===== src/rtl/weight_rotate_register.sv =====
// weight_rotate_register: serially loaded weight bank with circular rotation and fill tracking
module weight_rotate_register #(
    parameter int WIDTH = 32,
    parameter int DEPTH = 8,
    parameter int CNT_W = 4
) (
    input  logic                   CLK,
    input  logic                   reset,
    input  logic                   clear,
    input  logic                   shift_en,
    input  logic                   rotate_en,
    input  logic [WIDTH-1:0]       D,
    output logic [WIDTH-1:0]       Q,
    output logic [WIDTH*DEPTH-1:0] Q_all,
    output logic [CNT_W-1:0]       count,
    output logic                   full,
    output logic                   empty,
    output logic                   overflow,
    output logic                   rot_done
);
    logic [WIDTH*DEPTH-1:0] mem, nxt, sh;
    logic [CNT_W-1:0]       cnt, cnt_n, ptr, ptr_n, last;
    logic                   ovf_n, rd_n;

    assign sh   = mem >> WIDTH;
    assign last = cnt - 1'b1;

    // State register: entries, fill level, rotation phase and event pulses
    always_ff @(posedge CLK or posedge reset) begin
        if (reset) begin
            mem      <= '0;
            cnt      <= '0;
            ptr      <= '0;
            overflow <= 1'b0;
            rot_done <= 1'b0;
        end else begin
            mem      <= nxt;
            cnt      <= cnt_n;
            ptr      <= ptr_n;
            overflow <= ovf_n;
            rot_done <= rd_n;
        end
    end

    // Next state: clear beats load beats rotate; one operation per cycle
    always_comb begin
        nxt   = mem;
        cnt_n = cnt;
        ptr_n = ptr;
        ovf_n = 1'b0;
        rd_n  = 1'b0;
        if (clear) begin
            nxt   = '0;
            cnt_n = '0;
            ptr_n = '0;
        end else if (shift_en) begin
            if (full) begin
                ovf_n = 1'b1;
            end else begin
                for (int i = 0; i < DEPTH; i++)
                    if (CNT_W'(i) == cnt) nxt[i*WIDTH +: WIDTH] = D;
                cnt_n = cnt + 1'b1;
                ptr_n = '0;
            end
        end else if (rotate_en && !empty) begin
            for (int i = 0; i < DEPTH; i++)
                if (CNT_W'(i) == last) nxt[i*WIDTH +: WIDTH] = mem[WIDTH-1:0];
                else if (CNT_W'(i) < last) nxt[i*WIDTH +: WIDTH] = sh[i*WIDTH +: WIDTH];
            rd_n  = ptr == last;
            ptr_n = rd_n ? '0 : ptr + 1'b1;
        end
    end

    assign Q     = mem[WIDTH-1:0];
    assign Q_all = mem;
    assign count = cnt;
    assign full  = cnt == CNT_W'(DEPTH);
    assign empty = cnt == '0;
endmodule


===== config.mk =====
export PLATFORM = asap7
export DESIGN_NAME = weight_rotate_register
export DESIGN_NICKNAME = d
export VERILOG_FILES = /design/src/rtl/weight_rotate_register.sv
export SDC_FILE = /design/constraint.sdc
export NUM_CORES = 1
export LEC_CHECK = 0
export BUFFER_PORTS_ARGS = -buffer_cell BUFx2_ASAP7_75t_R
export CORE_ASPECT_RATIO = 1.5
export CORE_MARGIN = 1
export CORE_UTILIZATION = 32
export CORNER = WC
export CTS_CLUSTER_DIAMETER = 50
export CTS_CLUSTER_SIZE = 10
export DETAILED_ROUTE_END_ITERATION = 8
export HOLD_SLACK_MARGIN = 8.0
export SETUP_SLACK_MARGIN = 50.0
export SLEW_MARGIN = 40
export SYNTH_ARGS = -nofsm -noshare
export SYNTH_HDL_FRONTEND = slang
export SYNTH_SLANG_ARGS = --single-unit

===== constraint.sdc =====
# times in ps, capacitances in fF
create_clock -name CLK -period 1780 [get_ports CLK]
set_clock_uncertainty 15 [all_clocks]
set_input_delay 178 -clock CLK [delete_from_list [all_inputs] [get_ports CLK]]
set_output_delay 178 -clock CLK [all_outputs]
set_load 0.5 [all_outputs]

-- Word level (Yosys, flattened, before mapping)
Index checks and enable logic that the tools add are counted.
- equality and inequality tests: 27
- reductions and logical operators: 24
- add/sub/neg operators: 3
- magnitude comparators: 8
- muxes and demuxes: 42
- operators by type and width (kind ; number):
    $mux W256 ; 4
    $mux W32 ; 24
    $eq A3 B4 Y1 const A ; 8
    $mux W4 ; 8
    $reduce_and A4 Y1 ; 7
    $reduce_bool A4 Y1 ; 7
    $ne A3 B2 Y1 const B ; 8
    $eq A2 B4 Y1 const A ; 4
    $lt A3 B4 Y1 const A ; 4
    $add A4 B1 Y4 const B ; 2
    $eq A1 B4 Y1 const A ; 2
    $logic_not A4 Y1 ; 2
    $lt A1 B4 Y1 const A ; 2
    $lt A2 B4 Y1 const A ; 2
    $mux W1 ; 6
    $ne A3 B3 Y1 const B ; 2
    $reduce_bool A3 Y1 ; 2
    $reduce_and A5 Y1 ; 1
    $eq A4 B4 Y1 ; 1
    $eq A4 B4 Y1 const B ; 1
    $reduce_and A2 Y1 ; 2
    $sub A4 B1 Y4 const B ; 1
    $ne A2 B2 Y1 const B ; 1
    $reduce_bool A2 Y1 ; 1
    2 further kinds ; 2
- flip-flop bits (word level): 266
- word-level logic and storage cells: 116

-- Longest topological paths before layout
Gate-level depths: netlist of run 1.
- depth in word-level cells: 7
- gate-level depth with buffers: 10
- depth with buffers taken out: 5

-- Worst setup path before layout of run 1
No wires, ideal clock.
- kind: input -> register
- start point: in shift_en
- end point: reg mem[127] (netlist: Q_all[127])
- arrival: 511.0 ps
- setup time: 39.1 ps
- data required time: 1725.9 ps
- buffers on the path: 4
- slack: 1214.9 ps
- stages: 8
- cell sequence: BUFx3 > BUFx2 > BUFx3 > BUFx3 > NAND2x1 > OA211x2 > OR4x1 > OAI21x1
- longest elaborated chain between the ends: 2
- ends and longest elaborated chain (what ; line ; text):
    start: declaration ; 10 ; input logic shift_en,
    $ne A3 B2 Y1 (no line), or another cell as far along ; -- ;
    $reduce_and A4 Y1 (no line) / $mux W256 (equally long branches) ; -- ;
    end signal: assignment ; 37 ; mem <= nxt;
    end: declaration ; 21 ; logic [WIDTH*DEPTH-1:0] mem, nxt, sh;
Parallel ways exist; a longest one is shown, timed or not.
A chain may end at the register's enable or synchronous reset.

-- Final worst setup path of run 1
- start point: reg cnt[3] (netlist: count[3])
- end point: reg mem[93] (netlist: Q_all[93])
- longest elaborated chain between the ends: 6
- ends and longest elaborated chain (what ; line ; text):
    start: declaration ; 22 ; logic [CNT_W-1:0] cnt, cnt_n, ptr, ptr_n, last;
    start signal: assignment ; 38 ; cnt <= cnt_n;
    branches (longest 6 deep; another with $sub A4 B1 Y4) ; -- ;
Parallel ways; which one is timed is not known. The select of a mux whose other input is x is not followed.

==> insert_results.sql, run 1 <==
INSERT INTO impl_metrics (metric_group, metric, value, unit) VALUES
('synthesis', 'synthesis.area_per_instance', '0.133', 'sq um'),
('floorplanning', 'design.die.area', '988', 'sq um'),
('clock_network', 'cts_max_path_buffers', '3', ''),
('synthesis', 'async_reset_ff_frac', '1.00', ''),
('place', 'placed_area', '315', 'sq um'),
('hold_path', 'min_path_type', 'in2async', ''),
('sta', 'setup-violations-final', '0', ''),
('synthesis', 'netlist_instances', '2075', ''),
('drt', 'drt_first_iter_violations', '941', ''),
('clock_network', 'tritoncts_num_sinks', '266', ''),
('drt', 'wl_per_cell', '3.60', 'um'),
('drt', 'drt-pass1-iter-count', '5', ''),
('sta', 'worst_pin_slew', '191', 'ps'),
('sta', 'totalNegativeSetupSlack', '0', 'ps'),
('power_and_ir_drop', 'vdd_drop_max', '771', 'uV'),
('setup_path', 'endpoint_kind', 'register', ''),
('place', 'post-dp-hpwl', '7360', 'um'),
('drt', 'routedLengthm2', '3180', 'um'),
('finish', 'num-nets-final', '2632', ''),
('drt', 'detailroute.via_count', '25000', ''),
('clock_network', 'worstSkewPairLatency', '149', 'ps'),
('sta', 'worst_slew_margin_rel', '0.403', ''),
('setup_path', 'worst-r2r-cell-count', '13', ''),
('synthesis', 'synth-seq-cells', '266', ''),
('finish', 'drive_gt1_frac', '0.326', ''),
('sta', 'period_minus_slack', '1021', 'ps'),
('synthesis', 'synth_cell_type_count', '36', ''),
('global_route', 'grt-ovfl-total', '0', ''),
('synthesis', 'synth_seq_area_share', '0.365', ''),
('global_route', 'largest_net_degree_at_the_start_of_global_routing', '65', ''),
('drt', 'postRouteAntennaNets', '0', ''),
('global_route', 'grtUsageTotal', '0.120', ''),
('drt', 'postRouteWirelength', '10300', 'um'),
('setup_path', 'timing.critical_path.from_type', 'register', ''),
('floorplanning', 'placeable_core_region', '861', 'sq um'),
('finish', 'synthToLayoutAreaGrowth', '19.7', '%'),
('finish', 'finish.utilization', '0.385', ''),
('place', 'port-buffer-count', '332', ''),
('floorplanning', 'chipWidth', '26.0', 'um'),
('setup_path', 'critPathKind', 'reg2reg', ''),
('setup_path', 'setup.reg_to_reg.worst_slack', '759', 'ps'),
('clock_network', 'post_cts_hold_buffer_count', '0', ''),
('power_and_ir_drop', 'pwr_density_cell', '1360', 'mW/mm^2'),
('setup_path', 'critPathRequiredTime', '1868', 'ps'),
('global_route', 'grt_pass1_wl', '14300', 'um'),
('sta', 'timing_hold_violations_final', '0', ''),
('floorplanning', 'die_height', '38.0', 'um'),
('finish', 'antenna_cells_inserted', '0', ''),
('drt', 'drt-vias-per-instance', '8.75', ''),
('synthesis', 'ys_dominant_reg_cell', 'DFFASRHQNx1_ASAP7_75t_R', ''),
('finish', 'final_area', '331', 'sq um'),
('synthesis', 'synth-warning-count', '1', ''),
('clock_network', 'count_of_h_tree_levels_built_during_cts', '1', ''),
('drt', 'detail_route.drc_violations', '0', ''),
('power_and_ir_drop', 'static-leakage-power', '3370', 'nW'),
('setup_path', 'wp_data_arrival', '1108', 'ps'),
('floorplanning', 'design.portCount', '333', ''),
('sta', 'final-max-slew-violation-count', '0', ''),
('drt', 'dr_wl_m3', '5240', 'um'),
('setup_path', 'r2r-end', 'Q_all[93]', ''),
('place', 'place_congestion', '0.594', ''),
('sta', 'fmax', '980', 'MHz'),
('clock_network', 'cts_setup_buffers', '0', ''),
('clock_network', 'tritoncts', 'done', ''),
('clock_network', 'worst_setup_hold_path_clk_slew', '18', 'ps'),
('power_and_ir_drop', 'total_power', '0.451', 'mW'),
('global_route', 'grt_pass1_vias', '21700', ''),
('run_status', 'outcome', 'finished, final reports clean', ''),
('sta', 'layout_setup_ws', '759', 'ps'),
('floorplanning', 'rows', '133', ''),
('setup_path', 'rr_startpoint', 'count[3]', ''),
('drt', 'detailroute.wirelength.m4', '1390', 'um'),
('job', 'maxCapViolations', '0', ''),
('setup_path', 'worstPathMaxFanout', '28', ''),
('floorplanning', 'initial_utilization', '0.321', ''),
('synthesis', 'synth.cell_area', '277', 'sq um'),
('clock_network', 'ctsRootBufferMaster', 'BUFx8_ASAP7_75t_R', ''),
('clock_network', 'cts_resized', '0', ''),
('sta', 'fraction_of_the_cycle_the_final_worst_path_needs', '0.573', ''),
('clock_network', 'cts_made_buffers', '30', ''),
('sta', 'grt_setup_unrepaired', 'false', ''),
('place', 'placement.setup.worst_slack', '719', 'ps');
routing by layer:
| metal | global-route usage | share of wire | vias to the layer above |
|---|---|---|---|
| M6 | 0 | 0 | 0 |
| M7 | 0 | 0 | - |
| M5 | 0.0370 | 0.049 | 0 |
| M3 | 0.259 | 0.51 | 2616 |
| M4 | 0.0279 | 0.13 | 366 |
| M1 | - | - | 8187 |
| M2 | 0.257 | 0.31 | 13900 |
critical path, stage by stage, from the launching register on:
cell and delay, ps:
DFFASRHQNx1_ASAP7_75t_R 122, BUFx2_ASAP7_75t_R 118, INVx2_ASAP7_75t_R 64, AND4x1_ASAP7_75t_R 65
OR2x2_ASAP7_75t_R 66, BUFx6f_ASAP7_75t_R 42, BUFx6f_ASAP7_75t_R 36, BUFx4_ASAP7_75t_R 62
BUFx12_ASAP7_75t_R 60, BUFx12f_ASAP7_75t_R 39, AOI21x1_ASAP7_75t_R 53, BUFx3_ASAP7_75t_R 53
BUFx2_ASAP7_75t_R 86, OA21x2_ASAP7_75t_R 60
synthesized netlist by cell type, types with 6 or more instances:
| library cell | number | area (sq um) |
|---|---|---|
| AND2x2_ASAP7_75t_R | 8 | 0.700 |
| AND3x1_ASAP7_75t_R | 7 | 0.612 |
| AND4x1_ASAP7_75t_R | 70 | 7.14 |
| AND5x1_ASAP7_75t_R | 33 | 3.85 |
| AO21x1_ASAP7_75t_R | 70 | 6.12 |
| AO221x1_ASAP7_75t_R | 195 | 28.4 |
| AO31x2_ASAP7_75t_R | 32 | 7.46 |
| AO32x1_ASAP7_75t_R | 32 | 3.73 |
| AOI211x1_ASAP7_75t_R | 32 | 5.60 |
| AOI21x1_ASAP7_75t_R | 69 | 8.05 |
| BUFx2_ASAP7_75t_R | 221 | 16.1 |
| BUFx3_ASAP7_75t_R | 30 | 2.62 |
| BUFx6f_ASAP7_75t_R | 6 | 0.875 |
| DFFASRHQNx1_ASAP7_75t_R | 266 | 101 |
| INVx1_ASAP7_75t_R | 266 | 11.6 |
| NAND2x1_ASAP7_75t_R | 137 | 12.0 |
| NOR2x1_ASAP7_75t_R | 134 | 11.7 |
| OA211x2_ASAP7_75t_R | 67 | 7.81 |
| OA21x2_ASAP7_75t_R | 104 | 10.6 |
| OAI21x1_ASAP7_75t_R | 65 | 7.58 |
| OR2x2_ASAP7_75t_R | 99 | 8.66 |
| OR3x1_ASAP7_75t_R | 43 | 3.76 |
| OR4x1_ASAP7_75t_R | 36 | 3.67 |
| OR5x1_ASAP7_75t_R | 33 | 3.85 |
area by class of cell:
type	count	area [sq um]
fillers	4260	530
multi-input cells	1279	143
flip-flops and latches	266	101
repair buffers	484	45.8
inverters	268	11.9
tie cells	266	11.6
clock buffers	30	9.19
well taps	266	7.76
clock inverters	2	0.452
cell families after synthesis:
kind of cell | Yosys count | share of synthesized area
AO/OA/AOI/OAI | 668 | 0.310
AND/OR/NAND/NOR | 604 | 0.204
buffers and inverters | 529 | 0.117
flip-flops | 266 | 0.365
XOR/XNOR | 7 | 0.00406
other | 1 | 0.000158
sequential cells by signal (all words and copies together) (netlist names):
signal / count
count: 4
rot_done: 1
Q_all: 256
ptr: 4
overflow: 1
worst max path at each step:
stage,start,endpoint,depth (start not counted)
floorplan,reset,Q_all[0],1
global placement,clear,Q_all[87],8
detailed placement,clear,Q_all[86],11
CTS,count[3],Q_all[95],11
global route,count[3],Q_all[95],13
finish,count[3],Q_all[93],13
where the power goes:
part | total [mW] | leakage [nW] | switching [mW] | internal [mW]
logic | 0.148 | 2570 | 0.0752 | 0.0706
registers | 0.157 | 594 | 0.0231 | 0.133
clock network | 0.146 | 206 | 0.0585 | 0.0875
total | 0.451 | 3370 | 0.157 | 0.291
cell usage in the layout (no fill, tap or decap), drive strengths merged, types with 32 or more instances in the layout:
cell and n:
TIEHI 266, INV 269, OA21 104, NOR2 135, OR3 43, BUF 514
OR5 33, AND4 71, AND5 33, AO32 32, AO221 195, DFFASRHQN 266
AOI211 32, OR4 36, NAND2 137, AO21 70, AO31 32, OR2 99
OA211 67, AOI21 69, OAI21 65
through the flow:
| step | std cells | hold WS [ps] |
|---|---|---|
| after floorplan | 2340 | 71.9 |
| after global placement | 2725 | 75.9 |
| after detailed placement | 2800 | 76.1 |
| after CTS | 2832 | 63.6 |
| after global routing | 2861 | 19.3 |
| final | 2861 | 26.8 |
(Power assumes the default switching activity.)
==> run 2: changes to the inputs <==
==> constraint.sdc (replaced) <==
# times in ps, capacitances in fF
create_clock -name CLK -period 892 [get_ports CLK]
set_clock_uncertainty 15 [all_clocks]
set_input_delay 89.2 -clock CLK [delete_from_list [all_inputs] [get_ports CLK]]
set_output_delay 89.2 -clock CLK [all_outputs]
set_load 0.5 [all_outputs]
==> run 2 against run 1 <==
  * Total power rose by 99%
  * Critical endpoint is now Q_all[191]
  * Sequential share of layout area hardly changed
  * Die area unchanged
  * Non-clock buffer count up 25
  * Clock power grew 100%
  * Register-to-register slack got worse by 570 ps
==> insert_results.sql, run 2 (synthesized netlist as in run 1, its figures left out) <==
INSERT INTO impl_metrics (metric_group, metric, value, unit) VALUES
('drt', 'dr_wl_m3', '5360', 'um'),
('clock_network', 'cts_setup_buffers', '0', ''),
('floorplanning', 'die_height', '38.0', 'um'),
('place', 'post-dp-hpwl', '7350', 'um'),
('clock_network', 'ctsRootBufferMaster', 'BUFx8_ASAP7_75t_R', ''),
('finish', 'num-nets-final', '2657', ''),
('sta', 'grt_setup_unrepaired', 'false', ''),
('sta', 'totalNegativeSetupSlack', '0', 'ps'),
('setup_path', 'timing.critical_path.from', 'count[1]', ''),
('setup_path', 'worst-r2r-cell-count', '8', ''),
('place', 'placed_area', '313', 'sq um'),
('floorplanning', 'rows', '133', ''),
('drt', 'wl_per_cell', '3.62', 'um'),
('global_route', 'largest_net_degree_at_the_start_of_global_routing', '79', ''),
('finish', 'antenna_cells_inserted', '0', ''),
('global_route', 'grt_pass1_wl', '14400', 'um'),
('setup_path', 'worstPathMaxFanout', '27', ''),
('clock_network', 'post_cts_hold_buffer_count', '36', ''),
('global_route', 'grt-ovfl-total', '0', ''),
('sta', 'worst_slew_margin_rel', '0.375', ''),
('drt', 'drt-vias-per-instance', '8.78', ''),
('clock_network', 'worstSkewPairLatency', '150', 'ps'),
('clock_network', 'tritoncts_num_sinks', '266', ''),
('job', 'maxCapViolations', '0', ''),
('power_and_ir_drop', 'pwr_density_cell', '2720', 'mW/mm^2'),
('finish', 'drive_gt1_frac', '0.332', ''),
('clock_network', 'tritoncts', 'done', ''),
('floorplanning', 'design.portCount', '333', ''),
('floorplanning', 'placeable_core_region', '861', 'sq um'),
('clock_network', 'cts_made_buffers', '30', ''),
('clock_network', 'count_of_h_tree_levels_built_during_cts', '1', ''),
('drt', 'postRouteAntennaNets', '0', ''),
('drt', 'detailroute.via_count', '25300', ''),
('finish', 'largest_register_ff_count', '256', ''),
('sta', 'fraction_of_the_cycle_the_final_worst_path_needs', '0.791', ''),
('hold_path', 'timing.hold.worst.start', 'D[25]', ''),
('drt', 'detail_route.drc_violations', '0', ''),
('hold_path', 'hold_end', 'Q_all[57]', ''),
('sta', 'worst_pin_slew', '200', 'ps'),
('global_route', 'grtUsageTotal', '0.121', ''),
('setup_path', 'critPathKind', 'reg2reg', ''),
('setup_path', 'endpoint_kind', 'register', ''),
('finish', 'layout.cells.most_common_list', 'BUFx2_ASAP7_75t_R, DFFASRHQNx1_ASAP7_75t_R, TIEHIx1_ASAP7_75t_R, INVx1_ASAP7_75t_R, AO221x1_ASAP7_75t_R', ''),
('sta', 'fmax', '1420', 'MHz'),
('clock_network', 'cts_resized', '0', ''),
('hold_path', 'min_path_type', 'in2reg', ''),
('sta', 'period_minus_slack', '706', 'ps'),
('power_and_ir_drop', 'vdd_drop_max', '1290', 'uV'),
('drt', 'drt-pass1-iter-count', '5', ''),
('setup_path', 'wp_data_arrival', '792', 'ps'),
('place', 'port-buffer-count', '332', ''),
('global_route', 'grt_pass1_vias', '22100', ''),
('finish', 'layout_commonest_cell', 'BUFx2_ASAP7_75t_R', ''),
('place', 'place_congestion', '0.598', ''),
('clock_network', 'worst_setup_hold_path_clk_slew', '19', 'ps'),
('sta', 'timing_hold_violations_final', '0', ''),
('run_status', 'outcome', 'finished, final reports clean', ''),
('floorplanning', 'initial_utilization', '0.321', ''),
('sta', 'final-max-slew-violation-count', '0', ''),
('drt', 'drt_first_iter_violations', '870', ''),
('setup_path', 'r2r-end', 'Q_all[191]', ''),
('setup_path', 'rr_startpoint', 'count[1]', ''),
('power_and_ir_drop', 'static-leakage-power', '3320', 'nW'),
('finish', 'final_area', '331', 'sq um'),
('finish', 'synthToLayoutAreaGrowth', '19.5', '%'),
('setup_path', 'timing.critical_path.from_type', 'register', ''),
('setup_path', 'critPathRequiredTime', '978', 'ps'),
('power_and_ir_drop', 'total_power', '0.899', 'mW'),
('clock_network', 'cts_max_path_buffers', '3', ''),
('drt', 'routedLengthm2', '3220', 'um'),
('setup_path', 'setup.reg_to_reg.worst_slack', '186', 'ps'),
('sta', 'setup-violations-final', '0', ''),
('drt', 'postRouteWirelength', '10400', 'um'),
('drt', 'detailroute.wirelength.m4', '1420', 'um'),
('floorplanning', 'chipWidth', '26.0', 'um'),
('finish', 'finish.utilization', '0.384', ''),
('floorplanning', 'design.die.area', '988', 'sq um'),
('hold_path', 'whs_path_depth', '4', '');
[run 2: where the power goes]
part           internal (mW)  leakage (nW)  switching, mW
combinational          0.139          2520          0.149
clock                  0.176           209          0.119
sequential             0.266           594         0.0466
total                  0.581          3320          0.315
[run 2: final cells by class]
| type | instances | area [sq um] |
|---|---|---|
| fillers | 4249 | 530 |
| multi-input cells | 1279 | 143 |
| flip-flops and latches | 266 | 101 |
| repair buffers | 509 | 45.2 |
| inverters | 268 | 11.9 |
| tie cells | 266 | 11.6 |
| clock buffers | 30 | 9.19 |
| well taps | 266 | 7.76 |
| clock inverters | 2 | 0.627 |
[run 2: layer usage]
| layer | part of all wire | GRT usage | vias up |
|---|---|---|---|
| M4 | 0.14 | 0.0306 | 371 |
| M3 | 0.51 | 0.267 | 2697 |
| M2 | 0.31 | 0.257 | 14000 |
| M1 | - | - | 8237 |
| M5 | 0.040 | 0.0287 | 7 |
| M6 | 0.00029 | 0.000315 | 6 |
| M7 | 0.0027 | 0.00247 | - |
[run 2: how the worst max path moves through the flow]
stage                 end  slack [ps]  cells after the start
2_1_floorplan    Q_all[0]         155                      1
3_3_place_gp   Q_all[179]         173                      7
3_5_place_dp   Q_all[183]         202                      6
4_1_cts        Q_all[177]         195                      6
5_1_grt        Q_all[191]         178                      8
6_report       Q_all[191]         186                      8
[run 2: critical path, cell delays in order (launching register included)]
cell and delay, ps:
DFFASRHQNx1_ASAP7_75t_R 152, BUFx2_ASAP7_75t_R 77, NOR2x1_ASAP7_75t_R 41, BUFx2_ASAP7_75t_R 109
AND2x2_ASAP7_75t_R 87, BUFx6f_ASAP7_75t_R 48, AO221x1_ASAP7_75t_R 43, AO221x1_ASAP7_75t_R 38
OA21x2_ASAP7_75t_R 32
[run 2: metrics by stage]
| step | setup WS [ps] | hold slack [ps] | cells |
|---|---|---|---|
| floorplan | 155 | 71.9 | 2340 |
| global placement | 173 | 75.8 | 2742 |
| detailed placement | 202 | 77.0 | 2791 |
| CTS | 195 | 12.2 | 2859 |
| global route | 178 | 14.5 | 2886 |
| finish | 186 | 20.3 | 2886 |
==> run 3: changes to the inputs <==
==> constraint.sdc (replaced) <==
# times in ps, capacitances in fF
create_clock -name CLK -period 584 [get_ports CLK]
set_clock_uncertainty 15 [all_clocks]
set_input_delay 58.4 -clock CLK [delete_from_list [all_inputs] [get_ports CLK]]
set_output_delay 58.4 -clock CLK [all_outputs]
set_load 0.5 [all_outputs]
==> run 3 against run 2 <==
  * Utilization shrank 0.19 points
  * Non-clock buffer count grew 25
  * Critical path depth is the same
  * Critical path type unchanged
  * Critical endpoint is now Q_all[221]
==> insert_results.sql, run 3 (synthesized netlist as in run 1, its figures left out) <==
INSERT INTO impl_metrics (metric_group, metric, value, unit) VALUES
('sta', 'fin_worst_hold_slack', '14.4', 'ps'),
('drt', 'postRouteAntennaNets', '0', ''),
('finish', 'largest_register_ff_count', '256', ''),
('setup_path', 'endpoint_kind', 'register', ''),
('sta', 'setup-violations-final', '0', ''),
('setup_path', 'critPathKind', 'reg2reg', ''),
('floorplanning', 'initial_utilization', '0.321', ''),
('finish', 'layout.cells.most_common_list', 'BUFx2_ASAP7_75t_R, DFFASRHQNx1_ASAP7_75t_R, TIEHIx1_ASAP7_75t_R, INVx1_ASAP7_75t_R, AO221x1_ASAP7_75t_R', ''),
('hold_path', 'min_path_type', 'in2reg', ''),
('clock_network', 'tritoncts_num_sinks', '266', ''),
('setup_path', 'crit_path_cell_trace', 'BUFx3, BUFx6f, NOR2x1, BUFx6f, AND4x1, AO221x1, AO221x1, OA21x2', ''),
('global_route', 'grt_pass1_wl', '14600', 'um'),
('drt', 'detail_route.drc_violations', '0', ''),
('sta', 'worst_pin_slew', '189', 'ps'),
('global_route', 'largest_net_degree_at_the_start_of_global_routing', '69', ''),
('setup_path', 'wp_data_arrival', '625', 'ps'),
('drt', 'detailroute.via_count', '25200', ''),
('place', 'place_congestion', '0.598', ''),
('finish', 'antenna_cells_inserted', '0', ''),
('power_and_ir_drop', 'pwr_density_cell', '4130', 'mW/mm^2'),
('place', 'post-dp-hpwl', '7280', 'um'),
('setup_path', 'critPathRequiredTime', '674', 'ps'),
('setup_path', 'r2r-end', 'Q_all[221]', ''),
('setup_path', 'cpLargestDelayFamily', 'buffers and inverters', ''),
('setup_path', 'slowest_stage', 'DFFASRHQNx1_ASAP7_75t_R', ''),
('finish', 'num-nets-final', '2682', ''),
('finish', 'synthToLayoutAreaGrowth', '18.9', '%'),
('clock_network', 'tritoncts', 'done', ''),
('sta', 'worst_slew_margin_rel', '0.408', ''),
('setup_path', 'critPathBufInv', '3', ''),
('sta', 'timing_hold_violations_final', '0', ''),
('floorplanning', 'design.portCount', '333', ''),
('drt', 'drt_first_iter_violations', '948', ''),
('floorplanning', 'die_height', '38.0', 'um'),
('setup_path', 'setup.reg_to_reg.worst_slack', '49', 'ps'),
('sta', 'grt_setup_unrepaired', 'true', ''),
('hold_path', 'timing.hold.worst.start', 'D[14]', ''),
('drt', 'wl_per_cell', '3.58', 'um'),
('floorplanning', 'design.die.area', '988', 'sq um'),
('clock_network', 'cts_made_buffers', '30', ''),
('clock_network', 'worstSkewPairLatency', '148', 'ps'),
('sta', 'period_minus_slack', '535', 'ps'),
('sta', 'totalNegativeSetupSlack', '0', 'ps'),
('power_and_ir_drop', 'static-leakage-power', '3230', 'nW'),
('run_status', 'outcome', 'finished, final reports clean', ''),
('global_route', 'grtUsageTotal', '0.122', ''),
('hold_path', 'whs_path_depth', '5', ''),
('finish', 'layout_commonest_cell', 'BUFx2_ASAP7_75t_R', ''),
('clock_network', 'cts_max_path_buffers', '3', ''),
('setup_path', 'slowest_delay', '86', 'ps'),
('global_route', 'grt_pass1_vias', '22300', ''),
('setup_path', 'worst-r2r-cell-count', '8', ''),
('sta', 'fmax', '1870', 'MHz'),
('global_route', 'grt-ovfl-total', '0', ''),
('power_and_ir_drop', 'total_power', '1.36', 'mW'),
('clock_network', 'count_of_h_tree_levels_built_during_cts', '1', ''),
('place', 'port-buffer-count', '332', ''),
('sta', 'final-max-slew-violation-count', '0', ''),
('job', 'maxCapViolations', '0', ''),
('drt', 'drt-vias-per-instance', '8.65', ''),
('finish', 'drive_gt1_frac', '0.339', ''),
('drt', 'postRouteWirelength', '10400', 'um'),
('hold_path', 'hold_end', 'Q_all[142]', ''),
('drt', 'drt-pass1-iter-count', '5', ''),
('setup_path', 'rr_startpoint', 'count[2]', ''),
('floorplanning', 'rows', '133', ''),
('floorplanning', 'placeable_core_region', '861', 'sq um'),
('power_and_ir_drop', 'vdd_drop_max', '2190', 'uV'),
('setup_path', 'worstPathMaxFanout', '38', ''),
('clock_network', 'worst_setup_hold_path_clk_slew', '18', 'ps'),
('setup_path', 'timing.critical_path.from_type', 'register', ''),
('clock_network', 'ctsRootBufferMaster', 'BUFx8_ASAP7_75t_R', ''),
('sta', 'fraction_of_the_cycle_the_final_worst_path_needs', '0.917', ''),
('floorplanning', 'chipWidth', '26.0', 'um');
run 3: cell count changes in the layout (fill, tap and decap cells not counted), sizes merged:
cell,previous run,this run
BUF,539,564
run 3: what timing repair did:
item / CTS / global route
hold endpoints to repair: 243 / 0
pin swaps: 0 / 0
hold buffers: 72 / 0
setup buffers: 8 / 0
endpoints found under the setup margin: 249 / 150
run 3: area by class of cell:
| type | instances | area (sq um) |
|---|---|---|
| inverter | 268 | 12.0 |
| fill | 4223 | 532 |
| sequential | 266 | 101 |
| multi-input combinational | 1279 | 144 |
| tie | 266 | 11.6 |
| clock inverter | 2 | 0.452 |
| timing repair buffer | 534 | 43.4 |
| tap | 266 | 7.76 |
| clock buffer | 30 | 9.19 |
run 3: metal layers:
layer	track usage	wire [um]	share of wire
M2	0.261	3250	0.31
M5	0.0341	483	0.046
M6	0	2	0.00019
M4	0.0284	1350	0.13
M7	0	0	0
M3	0.269	5340	0.51
run 3: through the flow:
step / cells / setup slack (ps) / util / instance area, sq um
5_1_grt: 2911 / 46.7 / 0.382 / 329
3_5_place_dp: 2797 / 8.13 / 0.362 / 312
4_1_cts: 2909 / 47.9 / 0.381 / 328
6_report: 2911 / 48.5 / 0.382 / 329
3_3_place_gp: 2787 / 23.3 / 0.360 / 310
2_1_floorplan: 2340 / 92.6 / - / 288
run 3: report_power, final:
group	internal (mW)	switching, mW	total (mW)	leakage, nW
clock	0.267	0.178	0.445	206
sequential	0.406	0.0700	0.476	594
combinational	0.207	0.228	0.438	2430
total	0.880	0.476	1.36	3230
run 3: how the worst max path moves through the flow:
| stage | startpoint | endpoint | cells past startpoint |
|---|---|---|---|
| global route | count[0] | Q_all[174] | 7 |
| detailed placement | count[3] | Q_all[79] | 6 |
| global placement | count[3] | Q_all[79] | 6 |
| finish | count[2] | Q_all[221] | 8 |
| floorplan | count[0] | Q_all[100] | 7 |
| CTS | count[0] | Q_all[93] | 7 |
run 3: worst min-delay path, cell delays in order:
cell and delay [ps]:
BUFx2_ASAP7_75t_R 23, BUFx2_ASAP7_75t_R 38, NAND2x1_ASAP7_75t_R 29, AO31x2_ASAP7_75t_R 37, OAI21x1_ASAP7_75t_R 13
